### config.mk
export PLATFORM = ihp-sg13g2
export DESIGN_NAME = digi_unpack
export DESIGN_NICKNAME = d
export VERILOG_FILES = /design/src/rtl/digi_pkg.sv /design/src/rtl/skid_fifo2.sv /design/src/rtl/digi_unpack.sv
export SDC_FILE = /design/constraint.sdc
export NUM_CORES = 1
export LEC_CHECK = 0
export BUFFER_PORTS_ARGS = -buffer_cell sg13g2_buf_2
export CORE_MARGIN = 18
export CORE_UTILIZATION = 30
export CTS_CLUSTER_DIAMETER = 120
export DETAILED_ROUTE_END_ITERATION = 12
export PLACE_DENSITY = 0.51
export SLEW_MARGIN = 20
export SYNTH_ARGS = -nofsm -noshare
export SYNTH_HDL_FRONTEND = slang
export SYNTH_SLANG_ARGS = --single-unit
### constraint.sdc
create_clock -name CLK -period 1.4 [get_ports CLK]
set_input_delay 0.21 -clock CLK [delete_from_list [all_inputs] [get_ports CLK]]
set_output_delay 0.21 -clock CLK [all_outputs]
set_load 0.005 [all_outputs]
### src/rtl/digi_pkg.sv
// Shared definitions for the digitiser record unpacker: default widths,
// header field positions, FSM encoding and the output beat formatter.
package digi_pkg;

   localparam int DEF_WIDTH   = 12;
   localparam int DEF_SIZE    = 8;
   localparam int DEF_BC_BITS = 5;
   localparam int CHAN_BITS   = 3;
   localparam int SAMPLE_BITS = 12;
   localparam int TDATA_BITS  = 16;

   // Header word layout: [WIDTH-1:8] reserved (must be 0), [7:5] chan, [4:0] bunch counter
   localparam int HDR_BC_LSB   = 0;
   localparam int HDR_CHAN_LSB = 5;
   localparam int HDR_RSVD_LSB = 8;

   typedef enum logic [1:0] {
      ST_IDLE = 2'd0,
      ST_HDR  = 2'd1,
      ST_DATA = 2'd2
   } state_t;

   // Output beat: {1'b0, chan, sample}
   function automatic logic [TDATA_BITS-1:0] mk_tdata(input logic [CHAN_BITS-1:0]   chan,
                                                      input logic [SAMPLE_BITS-1:0] sample);
      return {1'b0, chan, sample};
   endfunction

endpackage

### src/rtl/skid_fifo2.sv
// Two-entry output buffer. Entry 0 drives the outputs directly, so the beat
// only changes on a pop or on a push into an empty buffer. Drained entries
// are cleared so the outputs fall back to zero when the buffer is empty.
module skid_fifo2 #(
   parameter int DW = 8
) (
   input  logic          clk,
   input  logic          rst,
   input  logic          push,
   input  logic [DW-1:0] push_data,
   input  logic          pop_ready,
   output logic          out_valid,
   output logic [DW-1:0] out_data,
   output logic [1:0]    count
);

   logic [DW-1:0] ent0_q, ent0_d;
   logic [DW-1:0] ent1_q, ent1_d;
   logic [1:0]    cnt_q, cnt_d;
   logic          pop;

   // Next-state of the two entries; a simultaneous push and pop keeps the count.
   always_comb begin
      ent0_d = ent0_q;
      ent1_d = ent1_q;
      cnt_d  = cnt_q;
      pop    = (cnt_q != 2'd0) && pop_ready;
      unique case ({push, pop})
         2'b10: begin
            if (cnt_q == 2'd0) ent0_d = push_data;
            else               ent1_d = push_data;
            cnt_d = cnt_q + 2'd1;
         end
         2'b01: begin
            ent0_d = ent1_q;
            ent1_d = '0;
            cnt_d  = cnt_q - 2'd1;
         end
         2'b11: begin
            if (cnt_q == 2'd1) begin
               ent0_d = push_data;
            end else begin
               ent0_d = ent1_q;
               ent1_d = push_data;
            end
         end
         default: ;
      endcase
   end

   // Entry and occupancy registers.
   always_ff @(posedge clk) begin
      if (rst) begin
         ent0_q <= '0;
         ent1_q <= '0;
         cnt_q  <= 2'd0;
      end else begin
         ent0_q <= ent0_d;
         ent1_q <= ent1_d;
         cnt_q  <= cnt_d;
      end
   end

   assign out_valid = (cnt_q != 2'd0);
   assign out_data  = ent0_q;
   assign count     = cnt_q;

endmodule

### src/rtl/digi_unpack.sv
// Unpacks header + sample records from the global FIFO into a tagged
// 16-bit beat stream with per-record last flag and bunch counter.
//
// state   | meaning
// --------+-----------------------------------------------------------
// ST_IDLE | waiting for a header word; pops it as soon as FIFO non-empty
// ST_HDR  | header word on FIFO_DOUT; capture chan/BC/HOWMANY
// ST_DATA | fetching samples while buffer space and FIFO data allow
module digi_unpack
   import digi_pkg::*;
#(
   parameter int WIDTH   = DEF_WIDTH,
   parameter int SIZE    = DEF_SIZE,
   parameter int BC_BITS = DEF_BC_BITS
) (
   input  logic                  CLK,
   input  logic                  RST,
   input  logic [WIDTH-1:0]      FIFO_DOUT,
   input  logic                  FIFO_EMPTY,
   output logic                  FIFO_RDREQ,
   input  logic [SIZE-1:0]       HOWMANY,
   output logic [TDATA_BITS-1:0] M_TDATA,
   output logic [BC_BITS-1:0]    M_TUSER,
   output logic                  M_TVALID,
   input  logic                  M_TREADY,
   output logic                  M_TLAST,
   output logic [15:0]           REC_COUNT,
   output logic                  HDR_ERR,
   output logic                  ZERO_LEN
);

   localparam int              BUF_W = 1 + BC_BITS + TDATA_BITS;
   localparam logic [SIZE-1:0] ONE   = 1;

   state_t                 state_q, state_d;
   logic [SIZE-1:0]        fetch_cnt_q, fetch_cnt_d;
   logic [CHAN_BITS-1:0]   chan_q, chan_d;
   logic [BC_BITS-1:0]     bc_q, bc_d;
   logic                   hdr_err_q, hdr_err_d;
   logic                   zero_len_q, zero_len_d;
   logic [15:0]            rec_count_q, rec_count_d;
   logic                   inflight_q, inflight_d;
   logic                   inflight_last_q, inflight_last_d;

   logic                   rd_req;
   logic                   pop;
   logic [2:0]             pending;
   logic [BUF_W-1:0]       push_data;
   logic                   buf_valid;
   logic [BUF_W-1:0]       buf_data;
   logic [1:0]             buf_cnt;
   logic                   buf_last;

   // A returning sample always belongs to the record whose tags are still in
   // chan_q/bc_q: the next header cannot be captured until two cycles after
   // the last sample fetch, by which time that sample has been pushed.
   assign push_data = {inflight_last_q, bc_q,
                       mk_tdata(chan_q, FIFO_DOUT[SAMPLE_BITS-1:0])};
   assign buf_last  = buf_data[BUF_W-1];

   // Sequencing, fetch gating and sticky status.
   always_comb begin
      state_d         = state_q;
      fetch_cnt_d     = fetch_cnt_q;
      chan_d          = chan_q;
      bc_d            = bc_q;
      hdr_err_d       = hdr_err_q;
      zero_len_d      = zero_len_q;
      rec_count_d     = rec_count_q;
      inflight_d      = 1'b0;
      inflight_last_d = 1'b0;
      rd_req          = 1'b0;
      pop             = buf_valid & M_TREADY;
      // Occupancy is taken net of this cycle's pop so a full-rate stream
      // keeps exactly one sample buffered and one in flight.
      pending         = {1'b0, buf_cnt} - {2'b00, pop} + {2'b00, inflight_q};

      unique case (state_q)
         ST_IDLE: begin
            if (!FIFO_EMPTY) begin
               rd_req  = 1'b1;
               state_d = ST_HDR;
            end
         end
         ST_HDR: begin
            chan_d = FIFO_DOUT[HDR_CHAN_LSB +: CHAN_BITS];
            bc_d   = FIFO_DOUT[HDR_BC_LSB +: BC_BITS];
            if (FIFO_DOUT[WIDTH-1:HDR_RSVD_LSB] != '0) hdr_err_d = 1'b1;
            if (HOWMANY == '0) begin
               zero_len_d = 1'b1;
               state_d    = ST_IDLE;
            end else begin
               fetch_cnt_d = HOWMANY;
               state_d     = ST_DATA;
            end
         end
         ST_DATA: begin
            if (!FIFO_EMPTY && (fetch_cnt_q != '0) && (pending < 3'd2)) begin
               rd_req          = 1'b1;
               inflight_d      = 1'b1;
               inflight_last_d = (fetch_cnt_q == ONE);
               fetch_cnt_d     = fetch_cnt_q - ONE;
               if (fetch_cnt_q == ONE) state_d = ST_IDLE;
            end
         end
         default: state_d = ST_IDLE;
      endcase

      if (pop && buf_last) rec_count_d = rec_count_q + 16'd1;
   end

   // FSM and record-tracking registers.
   always_ff @(posedge CLK) begin
      if (RST) begin
         state_q         <= ST_IDLE;
         fetch_cnt_q     <= '0;
         chan_q          <= '0;
         bc_q            <= '0;
         hdr_err_q       <= 1'b0;
         zero_len_q      <= 1'b0;
         rec_count_q     <= 16'd0;
         inflight_q      <= 1'b0;
         inflight_last_q <= 1'b0;
      end else begin
         state_q         <= state_d;
         fetch_cnt_q     <= fetch_cnt_d;
         chan_q          <= chan_d;
         bc_q            <= bc_d;
         hdr_err_q       <= hdr_err_d;
         zero_len_q      <= zero_len_d;
         rec_count_q     <= rec_count_d;
         inflight_q      <= inflight_d;
         inflight_last_q <= inflight_last_d;
      end
   end

   skid_fifo2 #(
      .DW(BUF_W)
   ) u_buf (
      .clk       (CLK),
      .rst       (RST),
      .push      (inflight_q),
      .push_data (push_data),
      .pop_ready (M_TREADY),
      .out_valid (buf_valid),
      .out_data  (buf_data),
      .count     (buf_cnt)
   );

   // The pop request is combinational so it can never outrun FIFO_EMPTY;
   // it is held off while reset is applied.
   assign FIFO_RDREQ = rd_req & ~RST;
   assign M_TVALID   = buf_valid;
   assign M_TDATA    = buf_data[TDATA_BITS-1:0];
   assign M_TUSER    = buf_data[TDATA_BITS +: BC_BITS];
   assign M_TLAST    = buf_last;
   assign REC_COUNT  = rec_count_q;
   assign HDR_ERR    = hdr_err_q;
   assign ZERO_LEN   = zero_len_q;

endmodule

==> results of run 1 <==
## critical path: cells and delay by family (launching register included)
family,cells,cell delay (ps)
AND/OR/NAND/NOR,3,330
flip-flops,1,190
AO/OA/AOI/OAI,2,120
buffers and inverters,2,200
## flip-flops by register name, indices dropped and copies added (netlist names), 2 cells and up
register,flops
chan_q,3
u_buf.count,2
u_buf.out_data,21
state_q,2
REC_COUNT,16
u_buf.ent1_q,21
bc_q,5
fetch_cnt_q,8
## path summary, 6_finish.rpt
path	endpoint	cells after the start	from
worst min register to register	HDR_ERR$_SDFFE_PP0P_	2	HDR_ERR$_SDFFE_PP0P_
worst min-delay path	state_q[0]$_SDFFE_PP0P_	2	FIFO_EMPTY
worst max register to register	REC_COUNT[6]$_SDFFE_PP0P_	7	REC_COUNT[1]$_SDFFE_PP0P_
worst max-delay path	FIFO_RDREQ	7	fetch_cnt_q[5]$_SDFFE_PP0P_
## cell families (layout without fill, tap and decap cells)
group,after synthesis,in the layout,synth area share (%)
multiplexers,21,21,5.14
AND/OR/NAND/NOR,211,211,23.4
AO/OA/AOI/OAI,76,76,10.3
XOR/XNOR,16,16,3.14
other,2,83,0.196
buffers and inverters,38,156,3.63
flip-flops,82,82,54.2
## metrics by stage
| stage | utilization, % | setup WS [ps] | hold WS [ps] | instance area, sq um |
|---|---|---|---|---|
| 2_1_floorplan | - | 169 | 269 | 8000 |
| 3_3_place_gp | 36.1 | 110 | 275 | 8750 |
| 3_5_place_dp | 36.1 | 102 | 277 | 8750 |
| 4_1_cts | 39.6 | 0.141 | 70.2 | 9600 |
| 5_1_grt | 39.9 | -34.7 | 65.2 | 9680 |
| 6_report | 39.9 | 49.0 | 83.7 | 9680 |
## Yosys cell counts (all sizes together) (2+ instances only)
cell	count	area, sq um
and2	2	18.1
buf	29	220
nand2	47	341
or4	2	29.0
nor4	10	120
nand2b	9	81.6
nand4	2	21.8
nor2b	6	54.4
nor3	24	218
a21oi	29	263
nand3	8	72.6
a21o	5	63.5
a221oi	3	43.5
xnor2	5	72.6
and4	3	43.5
o21ai	19	172
xor2	11	160
a22oi	20	217
or2	3	29.0
nor2	92	668
and3	2	25.4
dfrbpq	82	4020
mux2	21	381
inv	9	49.0
## cells in the final DEF, fill, tap and decap left out, types with 5 or more instances in the layout
cell,count
a21o_1,5
a21oi_1,27
a22oi_1,20
buf_1,41
buf_16,16
buf_2,70
dfrbpq_1,76
dfrbpq_2,6
inv_1,23
mux2_1,21
nand2_1,47
nand2b_1,7
nand3_1,8
nor2_1,91
nor2b_1,6
nor3_1,24
nor4_1,7
o21ai_1,19
tiehi,82
xnor2_1,5
xor2_1,11
## power breakdown
group          internal, mW  switching, mW
sequential             3.26         0.0299
clock                  1.74          0.776
combinational         0.140          0.206
total                  5.13           1.01
## layout make-up
class | instances | area share, %
flip-flops and latches | 82 | 41.6
clock buffers | 17 | 7.74
clock inverters | 14 | 0.787
tie cells | 83 | 6.22
repair buffers | 116 | 10.6
multi-input cells | 324 | 32.6
inverters | 9 | 0.506
## routing by layer
layer	share of wire, %	vias up	global-route usage (%)
Metal1	-	1895	-
Metal2	54	1582	13.9
Metal3	45	31	9.59
Metal4	1.1	0	0
Metal5	0	-	0
## what timing repair did
action | 4_1_cts | 5_1_grt
setup buffers | 1 | 4
setup endpoints to repair | 1 | 1
resized for setup | 5 | 12
pin swaps | 0 | 4
==> impl_metrics.py, run 1 <==
metrics = {
    "outcome": {
        "status": "finished with violations",
        "violations": "fanout limit",
    },
    "floorplanning": {
        "dieHeight_um": 193,
        "taps": 0,
        "die_width_um": 193,
        "ios": 66,
        "core-area_sq_um": 24300,
        "start_util_pct": 30.5,
        "die-area_sq_um": 37300,
        "row_count": 41,
    },
    "sta": {
        "tns_ps": 0,
        "fanout_violations": 1,
        "fin_worst_skew_ps": 3.55,
        "finalSetupViolCount": 0,
        "fin_crit_sh_pct": 96.5,
        "tightestPinTransition_ps": 367,
        "hold_violations": 0,
        "drv_slew": 0,
        "relSlewSlack_pct": 85.3,
        "grt_setup_unrepaired": "yes",
        "fin_crit_ps": 1350,
        "max_freq_ghz": 0.740,
    },
    "finish": {
        "area_growth_pct": 30.7,
        "drive_gt1_share_pct": 16.6,
        "stdcell_count": 645,
        "seqCellArea_sq_um": 4030,
        "fillers": 1553,
        "multiInputGateArea_sq_um": 3160,
        "fin_nets": 657,
        "antennaDiodeCount": 0,
    },
    "logic_synthesis": {
        "avgSynthCellArea_sq_um": 16.6,
        "yosys_warnings": 1,
        "synth_cell_type_count": 31,
        "synth-main-ff-cell": "dfrbpq_1",
        "ys_ff_latch": 82,
        "synth_area_sq_um": 7410,
        "syn_inst": 446,
        "yosysSeqAreaShare_pct": 54.2,
    },
    "power_and_ir_drop": {
        "leakage_nw": 952,
        "power.density_nw_per_um2": 635,
        "power_mw": 6.15,
        "peakVddDrop_mv": 8.58,
    },
    "critical_path": {
        "critPathMostFrequentCell": "buf_2",
        "r2r_slack_ps": 170,
        "crit_type": "flip-flop to primary output",
        "end_kind": "primary output",
        "crit_slowest_cell": "dfrbpq_2",
        "cp_max_fo": 3,
        "cp.required_ps": 1190,
        "arrival_ps": 1140,
        "crit_chain": "nor4_2 > buf_2 > a21oi_2 > o21ai_1 > nor2_2 > or2_1 > buf_2",
        "startpoint_type": "flip-flop",
        "max_stage_delay_ps": 190,
    },
    "global_routing": {
        "grt_max_degree": 17,
        "grt_pass1_wl_mm": 24.3,
        "antenna_found_initial": 0,
        "grt.total_usage_pct": 5.77,
        "overflow": 0,
        "grt_pass1_vias": 3729,
    },
    "hold_path": {
        "hp-class": "primary input to flip-flop",
    },
    "clock_tree": {
        "path_clk_slew_ps": 30,
        "holdBufCountCts": 0,
        "cts_root_buf": "buf_8",
        "cts_buffers": 17,
        "insertion_delay_ps": 290,
        "cts.sinks": 82,
        "htree_num_levels": 4,
        "cts_buffer_depth": 2,
        "tritoncts": "built",
    },
    "route": {
        "wl_metal4_um": 163,
        "wl_metal3_mm": 6.93,
        "metal2_length_mm": 8.26,
        "wl_per_cell_um": 23.8,
        "vias": 3508,
        "drc_errors": 0,
        "wl_mm": 15.4,
        "drt-initial-drc-count": 161,
        "avgViaCountPerCell": 5.44,
        "ant_nets": 0,
        "dr.pass1.iters": 4,
    },
    "placed_design": {
        "dp_cells": 609,
        "io_buffers": 64,
        "hpwl_mm": 11.8,
        "place_congestion": 0.488,
    },
    "job": {
        "maxCapViolCount": 0,
    },
}
No activity file was read; power rests on OpenSTA's default activity.
==> inputs of run 2 (changes only) <==
--- a/config.mk
+++ b/config.mk
@@ -12,2 +12,3 @@
 export DETAILED_ROUTE_END_ITERATION = 12
+export GPL_TIMING_DRIVEN = 1
 export PLACE_DENSITY = 0.51
==> constraint.sdc (replaced) <==
create_clock -name CLK -period 1.3 [get_ports CLK]
set_input_delay 0.065 -clock CLK [delete_from_list [all_inputs] [get_ports CLK]]
set_output_delay 0.065 -clock CLK [all_outputs]
set_load 0.005 [all_outputs]
==> run 2 against run 1 <==
Compared with the run above: the run still ends with fanout limit unresolved; clock skew rose by 1.4 ps; combinational power rose by 17%; largest power group unchanged; via count decreased by 0.51%; critical path depth stayed put; first-iteration DRC count decreased by 40%; worst setup slack about the same; critical path type unchanged; sequential cell count is the same.
==> impl_metrics.py, run 2 (synthesis gave the netlist of run 1 again) <==
metrics = {
    "outcome": {
        "status": "finished with violations",
        "violations": "fanout limit",
    },
    "critical_path": {
        "max_stage_delay_ps": 190,
        "startpoint_type": "flip-flop",
        "cp.required_ps": 1240,
        "crit_slowest_cell": "dfrbpq_2",
        "critPathBufInv": 3,
        "arrival_ps": 1190,
        "cp_max_fo": 8,
        "cpLargestDelayFamily": "simple AND/OR/NAND/NOR gates",
        "r2r_slack_ps": 130,
        "crit_chain": "buf_8 > inv_1 > and3_1 > o21ai_1 > nor2_2 > or2_1 > buf_2",
        "end_kind": "primary output",
        "crit_type": "flip-flop to primary output",
    },
    "finish": {
        "antennaDiodeCount": 0,
        "drive_gt1_share_pct": 16.3,
        "fillers": 1583,
        "multiInputGateArea_sq_um": 3140,
        "post-route-util_pct": 41.4,
        "final_cell_mix": "91 x nor2_1, 82 x tiehi, 78 x dfrbpq_1",
        "area_growth_pct": 35.5,
        "fin_nets": 682,
        "seqCellArea_sq_um": 4020,
        "layout_commonest_cell": "nor2_1",
        "stdcell_count": 670,
    },
    "sta": {
        "relSlewSlack_pct": 83.0,
        "fanout_violations": 1,
        "grt_setup_unrepaired": "yes",
        "fin_hold_ws_ps": 16.7,
        "max_freq_ghz": 0.800,
        "finalSetupViolCount": 0,
        "fin_worst_skew_ps": 4.90,
        "fin_crit_ps": 1250,
        "fin_crit_sh_pct": 96.2,
        "tightestPinTransition_ps": 425,
        "hold_violations": 0,
        "drv_slew": 0,
    },
    "global_routing": {
        "grt_util_metal4_pct": 0,
        "top_usage_layer": "Metal2",
        "grt_max_degree": 17,
        "grt_pass1_vias": 3773,
        "grt_use_metal2_pct": 14.0,
        "antenna_found_initial": 0,
        "grt.total_usage_pct": 5.60,
        "grt_pass1_wl_mm": 23.8,
        "metal3_usage_pct": 8.90,
        "overflow": 0,
    },
    "placed_design": {
        "io_buffers": 64,
        "dp_cells": 617,
        "place_congestion": 0.487,
        "hpwl_mm": 11.4,
    },
    "power_and_ir_drop": {
        "power.density_nw_per_um2": 664,
        "peakVddDrop_mv": 8.98,
        "leakage_nw": 927,
    },
    "job": {
        "maxCapViolCount": 0,
    },
    "route": {
        "metal2_length_mm": 8.37,
        "wl_metal3_mm": 6.66,
        "drt-initial-drc-count": 96,
        "wl_mm": 15.2,
        "ant_nets": 0,
        "wl_per_cell_um": 22.7,
        "vias": 3490,
        "drc_errors": 0,
        "avgViaCountPerCell": 5.21,
        "dr.pass1.iters": 4,
        "wl_metal4_um": 147,
    },
    "floorplanning": {
        "dieHeight_um": 193,
        "core-area_sq_um": 24300,
        "row_count": 41,
        "die_width_um": 193,
        "ios": 66,
        "start_util_pct": 30.5,
        "taps": 0,
        "die-area_sq_um": 37300,
    },
    "clock_tree": {
        "tritoncts": "built",
        "insertion_delay_ps": 300,
        "htree_num_levels": 4,
        "cts_buffers": 17,
        "cts_buffer_depth": 2,
        "path_clk_slew_ps": 30,
        "cts_root_buf": "buf_8",
        "cts.sinks": 82,
    },
    "hold_path": {
        "hp-class": "primary input to flip-flop",
    },
}
-- run 2: area by class of cell --
type,instances,share of cell area [%]
clock buffers,17,7.46
clock inverters,14,0.759
inverters,9,0.488
multi-input cells,324,31.3
flip-flops and latches,82,40.1
tie cells,83,6.00
repair buffers,141,13.9
-- run 2: metal layers --
| metal | share of wire, % | vias to the layer above |
|---|---|---|
| Metal4 | 0.97 | 0 |
| Metal2 | 55 | 1524 |
| Metal1 | - | 1944 |
| Metal3 | 44 | 22 |
| Metal5 | 0 | - |
-- run 2: path summary, 6_finish.rpt --
| kind | end | cells after the start | start |
|---|---|---|---|
| min | fetch_cnt_q[0]$_SDFFE_PP0P_ | 3 | HOWMANY[0] |
| min reg2reg | HDR_ERR$_SDFFE_PP0P_ | 2 | HDR_ERR$_SDFFE_PP0P_ |
| max reg2reg | u_buf.ent1_q[14]$_SDFFE_PP0P_ | 5 | inflight_q$_SDFF_PP0_ |
| max | FIFO_RDREQ | 7 | u_buf.count[1]$_SDFFE_PP0P_ |
-- run 2: worst register-to-register path: cells and delay by family (launching register included) --
family / cells / stage delay, ps
buffers and inverters: 2 / 340
and+or+nand+nor: 1 / 60
AOI/OAI and AO/OA: 2 / 450
DFF: 1 / 200
-- run 2: per-stage QoR --
step	total power [mW]	setup WS (ps)	TNS [ps]	area (sq um)
final	6.67	49.5	0	10000
after global routing	6.90	-48.3	-48.3	10000
after CTS	6.72	8.34	0	9940
after detailed placement	3.93	45.9	0	8840
after global placement	3.92	75.6	0	8840
after floorplan	3.77	69.5	0	8000
-- run 2: timing repair --
action | 4_1_cts | 5_1_grt
pin swaps | 1 | 3
hold buffers | 15 | 0
setup buffers | 2 | 5
gates resized for setup | 4 | 12
setup endpoints to repair | 1 | 18
endpoints found under the hold margin | 23 | 0
-- run 2: power breakdown --
group,switching (mW),total (mW),internal (mW)
sequential,0.0306,3.54,3.51
clock,0.856,2.73,1.87
combinational,0.224,0.405,0.181
